**src/rtl/uart_cmd_rx_fifo.sv**
```systemverilog
// UART command receiver: 2-flop synchroniser, mid-bit sampling deserialiser with
// optional parity and 1/2 stop bits, break/framing/parity detection, and a
// first-word-fall-through command FIFO with a valid/ready pop side.
//
// state    | meaning
// ---------+-------------------------------------------------------------
// S_IDLE   | line idle, waiting for a falling edge while rx_en is high
// S_START  | confirming the start bit at its mid point (glitch reject)
// S_DATA   | shifting in PAYLOAD_BITS data bits, LSB first
// S_PARITY | sampling the parity bit and latching the mismatch flag
// S_STOP   | sampling stop bit(s); frame verdict on the final sample
// S_BREAK  | line held low after a break, waiting for it to return high
module uart_cmd_rx_fifo #(
    parameter int          CLK_HZ       = 100_000_000,
    parameter int          BIT_RATE     = 256000,
    parameter int          PAYLOAD_BITS = 8,
    parameter int          PARITY       = 0,
    parameter int          STOP_BITS    = 1,
    parameter int          FIFO_DEPTH   = 8,
    parameter int unsigned RESET_CMD    = 8'hF0
) (
    input  logic                            clk,
    input  logic                            rst_n,
    input  logic                            uart_rxd,
    input  logic                            rx_en,
    output logic [PAYLOAD_BITS-1:0]         cmd_data,
    output logic                            cmd_valid,
    input  logic                            cmd_ready,
    output logic [PAYLOAD_BITS-1:0]         last_cmd,
    output logic [$clog2(FIFO_DEPTH):0]     fifo_count,
    output logic                            frame_err,
    output logic                            parity_err,
    output logic                            overflow,
    output logic                            break_det
);
    localparam int CPB = CLK_HZ / BIT_RATE;
    localparam int TW  = $clog2(CPB) + 1;
    localparam int AW  = $clog2(FIFO_DEPTH);
    localparam int CW  = AW + 1;
    localparam logic [TW-1:0]           HALF_TC = TW'(CPB / 2 - 1);
    localparam logic [TW-1:0]           FULL_TC = TW'(CPB - 1);
    localparam logic [PAYLOAD_BITS-1:0] RST_CMD = PAYLOAD_BITS'(RESET_CMD);
    localparam logic                    PAR_ODD = (PARITY == 1);

    typedef enum logic [2:0] {S_IDLE, S_START, S_DATA, S_PARITY, S_STOP, S_BREAK} state_t;

    state_t                    state_q, state_d;
    logic                      sync1_q, sync1_d, sync2_q, sync2_d;
    logic [TW-1:0]             tmr_q, tmr_d;
    logic [3:0]                bit_cnt_q, bit_cnt_d;
    logic [PAYLOAD_BITS-1:0]   shift_q, shift_d;
    logic                      par_bit_q, par_bit_d, par_bad_q, par_bad_d;
    logic                      stop_low_q, stop_low_d;
    logic [PAYLOAD_BITS-1:0]   mem_q [FIFO_DEPTH];
    logic [PAYLOAD_BITS-1:0]   mem_d [FIFO_DEPTH];
    logic [AW-1:0]             wr_ptr_q, wr_ptr_d, rd_ptr_q, rd_ptr_d;
    logic [CW-1:0]             count_q, count_d;
    logic [PAYLOAD_BITS-1:0]   cmd_data_q, cmd_data_d, last_cmd_q, last_cmd_d;
    logic                      fe_q, fe_d, pe_q, pe_d, ov_q, ov_d, bk_q, bk_d;
    logic                      rxs, push_req, push, pop, full, stop_any;

    assign rxs = sync2_q;

    // Deserialiser next-state, timer and frame verdict
    always_comb begin
        state_d    = state_q;
        tmr_d      = tmr_q + TW'(1);
        bit_cnt_d  = bit_cnt_q;
        shift_d    = shift_q;
        par_bit_d  = par_bit_q;
        par_bad_d  = par_bad_q;
        stop_low_d = stop_low_q;
        push_req   = 1'b0;
        fe_d       = 1'b0;
        pe_d       = 1'b0;
        bk_d       = 1'b0;
        stop_any   = stop_low_q | ~rxs;
        sync1_d    = uart_rxd;
        sync2_d    = sync1_q;
        case (state_q)
            S_IDLE: begin
                tmr_d = '0;
                if (rx_en && !rxs) state_d = S_START;
            end
            S_START: begin
                if (tmr_q == HALF_TC) begin
                    tmr_d     = '0;
                    bit_cnt_d = '0;
                    state_d   = rxs ? S_IDLE : S_DATA;
                end
            end
            S_DATA: begin
                if (tmr_q == FULL_TC) begin
                    tmr_d     = '0;
                    shift_d   = {rxs, shift_q[PAYLOAD_BITS-1:1]};
                    bit_cnt_d = bit_cnt_q + 4'd1;
                    if (bit_cnt_q == 4'(PAYLOAD_BITS - 1)) begin
                        bit_cnt_d  = '0;
                        par_bit_d  = 1'b0;
                        par_bad_d  = 1'b0;
                        stop_low_d = 1'b0;
                        state_d    = (PARITY != 0) ? S_PARITY : S_STOP;
                    end
                end
            end
            S_PARITY: begin
                if (tmr_q == FULL_TC) begin
                    tmr_d     = '0;
                    par_bit_d = rxs;
                    par_bad_d = rxs ^ (^shift_q) ^ PAR_ODD;
                    state_d   = S_STOP;
                end
            end
            S_STOP: begin
                if (tmr_q == FULL_TC) begin
                    tmr_d = '0;
                    if (bit_cnt_q == 4'(STOP_BITS - 1)) begin
                        state_d = S_IDLE;
                        if ((shift_q == '0) && !par_bit_q && stop_any) begin
                            bk_d    = 1'b1;
                            state_d = S_BREAK;
                        end else if (stop_any) begin
                            fe_d = 1'b1;
                        end else if (par_bad_q) begin
                            pe_d = 1'b1;
                        end else begin
                            push_req = 1'b1;
                        end
                    end else begin
                        stop_low_d = stop_any;
                        bit_cnt_d  = bit_cnt_q + 4'd1;
                    end
                end
            end
            S_BREAK: begin
                tmr_d = '0;
                if (rxs) state_d = S_IDLE;
            end
            default: state_d = S_IDLE;
        endcase
    end

    // FIFO pointers, occupancy, head register and overflow decision
    always_comb begin
        pop        = (count_q != '0) && cmd_ready;
        full       = (count_q == CW'(FIFO_DEPTH));
        push       = push_req && (!full || pop);
        ov_d       = push_req && full && !pop;
        mem_d      = mem_q;
        wr_ptr_d   = wr_ptr_q;
        rd_ptr_d   = rd_ptr_q;
        count_d    = count_q;
        cmd_data_d = cmd_data_q;
        last_cmd_d = last_cmd_q;
        if (push) begin
            mem_d[wr_ptr_q] = shift_q;
            wr_ptr_d        = wr_ptr_q + AW'(1);
            last_cmd_d      = shift_q;
        end
        if (pop) rd_ptr_d = rd_ptr_q + AW'(1);
        if (push && !pop) count_d = count_q + CW'(1);
        if (pop && !push) count_d = count_q - CW'(1);
        // Head register holds its last value when the FIFO drains empty.
        if (pop) begin
            if (count_q == CW'(1)) begin
                if (push) cmd_data_d = shift_q;
            end else begin
                cmd_data_d = mem_q[rd_ptr_q + AW'(1)];
            end
        end else if ((count_q == '0) && push) begin
            cmd_data_d = shift_q;
        end
    end

    // State and datapath registers
    always_ff @(posedge clk or negedge rst_n) begin
        if (!rst_n) begin
            state_q    <= S_IDLE;
            sync1_q    <= 1'b1;
            sync2_q    <= 1'b1;
            tmr_q      <= '0;
            bit_cnt_q  <= '0;
            shift_q    <= '0;
            par_bit_q  <= 1'b0;
            par_bad_q  <= 1'b0;
            stop_low_q <= 1'b0;
            for (int i = 0; i < FIFO_DEPTH; i++) mem_q[i] <= '0;
            wr_ptr_q   <= '0;
            rd_ptr_q   <= '0;
            count_q    <= '0;
            cmd_data_q <= '0;
            last_cmd_q <= RST_CMD;
            fe_q       <= 1'b0;
            pe_q       <= 1'b0;
            ov_q       <= 1'b0;
            bk_q       <= 1'b0;
        end else begin
            state_q    <= state_d;
            sync1_q    <= sync1_d;
            sync2_q    <= sync2_d;
            tmr_q      <= tmr_d;
            bit_cnt_q  <= bit_cnt_d;
            shift_q    <= shift_d;
            par_bit_q  <= par_bit_d;
            par_bad_q  <= par_bad_d;
            stop_low_q <= stop_low_d;
            mem_q      <= mem_d;
            wr_ptr_q   <= wr_ptr_d;
            rd_ptr_q   <= rd_ptr_d;
            count_q    <= count_d;
            cmd_data_q <= cmd_data_d;
            last_cmd_q <= last_cmd_d;
            fe_q       <= fe_d;
            pe_q       <= pe_d;
            ov_q       <= ov_d;
            bk_q       <= bk_d;
        end
    end

    assign cmd_data   = cmd_data_q;
    assign cmd_valid  = (count_q != '0);
    assign last_cmd   = last_cmd_q;
    assign fifo_count = count_q;
    assign frame_err  = fe_q;
    assign parity_err = pe_q;
    assign overflow   = ov_q;
    assign break_det  = bk_q;
endmodule

```
**config.mk**
```make
export PLATFORM = ihp-sg13g2
export DESIGN_NAME = uart_cmd_rx_fifo
export DESIGN_NICKNAME = d
export VERILOG_FILES = /design/src/rtl/uart_cmd_rx_fifo.sv
export SDC_FILE = /design/constraint.sdc
export NUM_CORES = 1
export LEC_CHECK = 0
export ABC_AREA = 0
export BUFFER_PORTS_ARGS = -buffer_cell sg13g2_buf_2
export CORE_AREA = 22 22 180 183
export CTS_CLUSTER_DIAMETER = 60
export DETAILED_ROUTE_END_ITERATION = 7
export DIE_AREA = 0 0 202 205
export PLACE_DENSITY = 0.67
export SETUP_SLACK_MARGIN = 0.02
export SYNTH_ARGS = -nofsm -noshare
export SYNTH_HDL_FRONTEND = slang
export SYNTH_SLANG_ARGS = --single-unit
```
**constraint.sdc**
```tcl
create_clock -name clk -period 3.25 [get_ports clk]
set_clock_uncertainty 0.15 [all_clocks]
set_input_delay 0 -clock clk [delete_from_list [all_inputs] [get_ports clk]]
set_output_delay 0 -clock clk [all_outputs]
set_load 0.005 [all_outputs]
```
==> flow_summary.json, run 1 <==
{
  "synth_cells": 506,
  "power.density_nw_per_um2": 364,
  "numCtsBuffers": 49,
  "area_growth_pct": 16.0,
  "cts_tree": "done",
  "grt_overflow_total": 0,
  "synth_top_area_share_pct": 54.8,
  "avgRoutedWirePerCell_um": 30.4,
  "htree_levels": 5,
  "vias_per_cell": 6.64,
  "drtIter0Drc": 132,
  "start_util_pct": 44.2,
  "arrival_ns": 2.42,
  "finalWirelength_um": 18100,
  "path_buf_inv": 1,
  "period_needed_ns": 2.34,
  "gr-usage-all-layers_pct": 5.94,
  "ir_drop_uv": 2410,
  "dieArea_um2": 41400,
  "clock.fmax_ghz": 0.428,
  "synth.distinct_cells": 33,
  "holdCritPathClass": "flip-flop to flip-flop",
  "place.gp.congestion": 0.493,
  "n_fill_cell": 1324,
  "ys_ff_latch": 124,
  "grt_first_pass_wirelength_um": 28600,
  "rsz0062_at_grt": "no",
  "critPathRequiredTime_ns": 3.33,
  "slowest_delay_ns": 0.51,
  "drt_pre_antenna_iters": 4,
  "ioPinCount": 30,
  "syn_area_per_cell_um2": 21.9,
  "total_power_uw": 4680,
  "syn_area_um2": 11100,
  "drtAntennaViolNets": 0,
  "grt_antenna_before_repair": 0,
  "dp_hpwl_um": 12800,
  "synth_nets": 511,
  "setup_viol": 0,
  "critPathSlowestCell": "nor4_2",
  "num_vias": 3943,
  "fin_hold_ws_ns": 0.0381,
  "path_max_fanout": 8,
  "port_buffers": 29,
  "crit_family": "simple AND/OR/NAND/NOR gates",
  "clock-root-buffer": "buf_8",
  "synth_warnings": 1,
  "grt_pass1_vias": 4245,
  "instances_no_fill": 594,
  "maxCapViolCount": 0,
  "worst_pin_slew_ns": 0.619,
  "seq_area_frac_synth_pct": 54.8,
  "num_rows": 42,
  "yosys-top-cells-area": "dfrbpq_1, mux2_1, mux4_1",
  "min_period_over_period_pct": 71.9,
  "die_w_um": 202,
  "grt_max_degree": 17,
  "taps": 0,
  "slew_headroom_pct": 75.3,
  "cts_max_path_buffers": 3,
  "clkSlewWorstSetupHoldPaths_ns": 0.02,
  "layout_common_cells": "dfrbpq_1, mux2_1, buf_1",
  "wl_metal4_um": 147,
  "die_h_um": 205,
  "wl_metal2_um": 9860,
  "cp_cell_sequence": "or4_1, nor3_2, nand3_1, nand2b_1, buf_1, nor4_2, mux2_1",
  "clock-sinks": 124,
  "postCtsSetupBuffers": 0,
  "endpoint_kind": "flip-flop",
  "status": "finished, violations left",
  "wl_metal3_um": 8070,
  "clk_latency_ns": 0.37,
  "violations": "max-fanout violations",
  "drv_fanout": 1,
  "power.leakage_uw": 0.860,
  "final_common_cell": "dfrbpq_1",
  "drc": 0,
  "nets": 597,
  "hold_viol": 0,
  "drv_slew": 0,
  "ctsResizeCount": 0,
  "yosysTopAreaCell": "dfrbpq_1",
  "place_inst": 536,
  "cp-start-kind": "flip-flop",
  "synth_ff_type": "dfrbpq_1",
  "path_class": "flip-flop to flip-flop",
  "final_util_pct": 51.3,
  "tns_ns": 0,
  "core_um2": 25100,
  "drive_above_1_share_pct": 14.8,
  "diodes": 0
}
synth_stat cells, drive strengths merged (7+ instances only):
cell    number
mux2       102
xnor2       15
nand2       21
buf         53
dfrbpq     124
a21oi       16
nand4        8
mux4        14
nand3        9
nor3         7
nor2b        8
nor4        11
inv         14
nor2        26
xor2        10
nand2b      17
o21ai       22
what timing repair did:
action	4_1_cts	5_1_grt
hold buffers	5	0
setup endpoints to repair	0	0
hold endpoints to repair	40	0
path summary, 6_finish.rpt:
check | end | slack [ns] | depth (start not counted) | startpoint
worst max-delay path | mem_q[40] | 0.91 | 7 | bit_cnt_q[1]
worst min-delay path | rxs | 0.04 | 0 | sync1_q
worst max register to register | mem_q[40] | 0.91 | 7 | bit_cnt_q[1]
worst min register to register | rxs | 0.04 | 0 | sync1_q
max in group asynchronous | shift_q[7] | 1.84 | 6 | rst_n
min in group asynchronous | mem_q[46] | 0.10 | 2 | rst_n
cell families after synthesis:
kind of cell | synth area share, %
AND/OR/NAND/NOR | 10.9
buffers and inverters | 5.16
XOR/XNOR | 3.27
flip-flops | 54.8
multiplexers | 21.5
AO/OA/AOI/OAI | 4.32
per-stage QoR:
step                setup WS (ns)  instance area [um^2]
CTS                         0.924                 12900
detailed placement          0.972                 11200
finish                      0.914                 12900
global placement            0.997                 11200
global route                0.798                 12900
floorplan                    1.60                 11100
power by group:
part           switching (uW)  total [uW]  internal (uW)
logic                     200         515            315
registers                21.5        2130           2110
clock network             578        2040           1460
total                     800        4680           3880
metal layers:
metal   track usage [%]  share of wire [%]
Metal5                0                  0
Metal4                0               0.81
Metal3             9.64                 45
Metal2             14.7                 55
sequential cells by signal, summed over array words and instances (netlist names), 3 cells and up:
signal,count
tmr_q,10
mem_q,64
shift_q,8
wr_ptr_q,3
bit_cnt_q,4
rd_ptr_q,3
state_q,3
fifo_count,4
last_cmd,8
cmd_data,8
layout make-up:
class / instances / area, um^2 / share of cell area [%]
repair buffers: 88 / 738 / 5.74
clock inverters: 4 / 21.8 / 0.169
clock buffers: 49 / 1500 / 11.7
multi-input cells: 315 / 4440 / 34.5
flip-flops and latches: 124 / 6070 / 47.3
inverters: 14 / 76.2 / 0.593
Power figures use the tool's default switching activity.
==> run 2, diff against run 1 <==
--- a/config.mk
+++ b/config.mk
@@ -11,7 +11,7 @@
 export CTS_CLUSTER_DIAMETER = 60
 export DETAILED_ROUTE_END_ITERATION = 7
 export DIE_AREA = 0 0 202 205
-export PLACE_DENSITY = 0.67
+export PLACE_DENSITY = 0.7
 export SETUP_SLACK_MARGIN = 0.02
 export SYNTH_ARGS = -nofsm -noshare
 export SYNTH_HDL_FRONTEND = slang
==> constraint.sdc (replaced) <==
create_clock -name clk -period 1.9 [get_ports clk]
set_clock_uncertainty 0.15 [all_clocks]
set_input_delay 0 -clock clk [delete_from_list [all_inputs] [get_ports clk]]
set_output_delay 0 -clock clk [all_outputs]
set_load 0.005 [all_outputs]
==> run 2 against run 1 <==
The run still ends with max-fanout violations unresolved; utilization up 0.68 points; clock-buffer cell count unchanged; first-iteration DRC count up 64%; combinational power up 73%; largest power group unchanged; highest routed layer unchanged; wire length up 2.6%.
==> flow_summary.json, run 2 (synthesized netlist as in run 1, its figures left out) <==
{
  "violations": "max-fanout violations",
  "power.density_nw_per_um2": 615,
  "status": "finished, violations left",
  "period_needed_ns": 1.79,
  "num_rows": 42,
  "hold-path-endpoint": "rxs",
  "slowest_delay_ns": 0.28,
  "diodes": 0,
  "power_switching_uw": 1370,
  "largest-register": "mem_q",
  "ir_drop_uv": 11100,
  "drtAntennaViolNets": 0,
  "largest_reg_flops": 64,
  "dp_hpwl_um": 13400,
  "cts_tree": "done",
  "start_util_pct": 44.2,
  "ioPinCount": 30,
  "finalWirelength_um": 18500,
  "htree_levels": 5,
  "critPathSlowestCell": "or4_1",
  "port_buffers": 29,
  "clkSlewWorstSetupHoldPaths_ns": 0.02,
  "layout_common_cells": "dfrbpq_1, mux2_1, buf_1",
  "core_um2": 25100,
  "nets": 615,
  "vias_per_cell": 6.64,
  "holdCritPathClass": "flip-flop to flip-flop",
  "dieArea_um2": 41400,
  "area_growth_pct": 17.5,
  "rsz0062_at_grt": "no",
  "worst_pin_slew_ns": 0.371,
  "grt_overflow_total": 0,
  "r2r_cells": 8,
  "clock-sinks": 124,
  "numCtsBuffers": 49,
  "pwr-share-seq_pct": 45.5,
  "regArea_um2": 6070,
  "p_int_uw": 6640,
  "hold_viol": 0,
  "min_from": "sync1_q",
  "swShare_pct": 17.1,
  "die_h_um": 205,
  "place.gp.congestion": 0.495,
  "grt_pass1_vias": 4458,
  "grt_first_pass_wirelength_um": 29800,
  "taps": 0,
  "ff2ff_setup_slack_ns": 0.11,
  "path_max_fanout": 8,
  "pwr-share-clk_pct": 43.4,
  "critPathRequiredTime_ns": 1.99,
  "holdPathStages": 0,
  "endpoint_kind": "flip-flop",
  "cp_cell_sequence": "or4_1, nor4_2, nand3_1, nand2b_1, buf_4, nor4_2, buf_2, mux2_1",
  "clock-root-buffer": "buf_8",
  "power_frac_comb_pct": 11.1,
  "num_vias": 4061,
  "cts_max_path_buffers": 3,
  "die_w_um": 202,
  "min_period_over_period_pct": 94.2,
  "clk_latency_ns": 0.37,
  "gr-usage-all-layers_pct": 6.17,
  "drive_above_1_share_pct": 16.2,
  "drtIter0Drc": 216,
  "slew_headroom_pct": 85.2,
  "drv_slew": 0,
  "crit_top_cell": "nor4_2",
  "grt_antenna_before_repair": 0,
  "multi_input_area_um2": 4440,
  "drv_fanout": 1,
  "arrival_ns": 1.88,
  "setup_viol": 0,
  "maxCapViolCount": 0,
  "drt_pre_antenna_iters": 4,
  "tns_ns": 0,
  "power.leakage_uw": 0.851,
  "cp-start-kind": "flip-flop",
  "avgRoutedWirePerCell_um": 30.3,
  "largestRegisters": "mem_q (64), tmr_q (10)",
  "grt_max_degree": 17,
  "r2r_end": "mem_q[59]",
  "path_class": "flip-flop to flip-flop",
  "n_fill_cell": 1316,
  "total_power_uw": 8020,
  "clock.fmax_ghz": 0.559,
  "final_common_cell": "dfrbpq_1",
  "drc": 0,
  "worst_r2r_startpoint": "tmr_q[4]"
}
run 2: cell count changes in the layout (fill, tap and decap cells not counted):
cell   delta
buf_1     +7
buf_2     +9
buf_4     +1
buf_8     +1
run 2: area by class of cell:
cell class	count	area share, %
sequential	124	46.6
multi-input combinational	315	34.1
clock buffer	49	11.5
timing repair buffer	106	6.98
inverter	14	0.585
clock inverter	4	0.167
run 2: worst max-delay path, delay by kind of cell, from the launching register on:
| family | cells | cell delay [ns] |
|---|---|---|
| and+or+nand+nor | 5 | 0.82 |
| muxes | 1 | 0.19 |
| buffers and inverters | 2 | 0.29 |
| DFF | 1 | 0.22 |
run 2: power groups by stage:
stage	clock network, uW	registers (uW)	logic, uW
floorplan	0	3650	710
global placement	0	3670	875
detailed placement	0	3670	886
CTS	3500	3650	897
global route	3630	3650	947
finish	3480	3650	892
run 2: layer usage:
layer / wire length, um / up-vias / share of wire, % / GRT usage, %
Metal1: - / 2096 / - / -
Metal2: 9900 / 1926 / 53 / 15.1
Metal3: 8400 / 39 / 45 / 10.0
Metal4: 247 / 0 / 1.3 / 0.183
Metal5: 0 / - / 0 / 0
run 2: worst max-delay path by stage:
stage,from,endpoint,cells after the start
after floorplan,tmr_q[4],mem_q[36],10
after global placement,tmr_q[4],mem_q[38],7
after detailed placement,tmr_q[4],mem_q[63],7
after CTS,tmr_q[4],mem_q[62],8
after global routing,tmr_q[4],mem_q[62],8
final,tmr_q[4],mem_q[59],8
run 2: timing repair:
action / CTS / global route
cloned: 0 / 0
hold buffers: 5 / 0
resized for setup: 0 / 1
hold endpoints to repair: 30 / 0
pin swaps: 0 / 2
setup buffers: 3 / 1
setup endpoints to repair: 24 / 8
run 2: per-stage QoR:
stage / instances / utilization (%) / hold WS (ns) / instance area [um^2] / setup slack (ns)
4_1_cts: 611 / 51.9 / 0.0445 / 13000 / 0.0979
3_5_place_dp: 550 / 45.3 / -0.0356 / 11400 / 0.0195
6_report: 612 / 52.0 / 0.0430 / 13000 / 0.110
3_3_place_gp: 550 / 45.3 / -0.0352 / 11400 / 0.103
2_1_floorplan: 506 / - / -0.0992 / 11100 / 0.246
5_1_grt: 612 / 52.0 / 0.0524 / 13000 / 0.0198
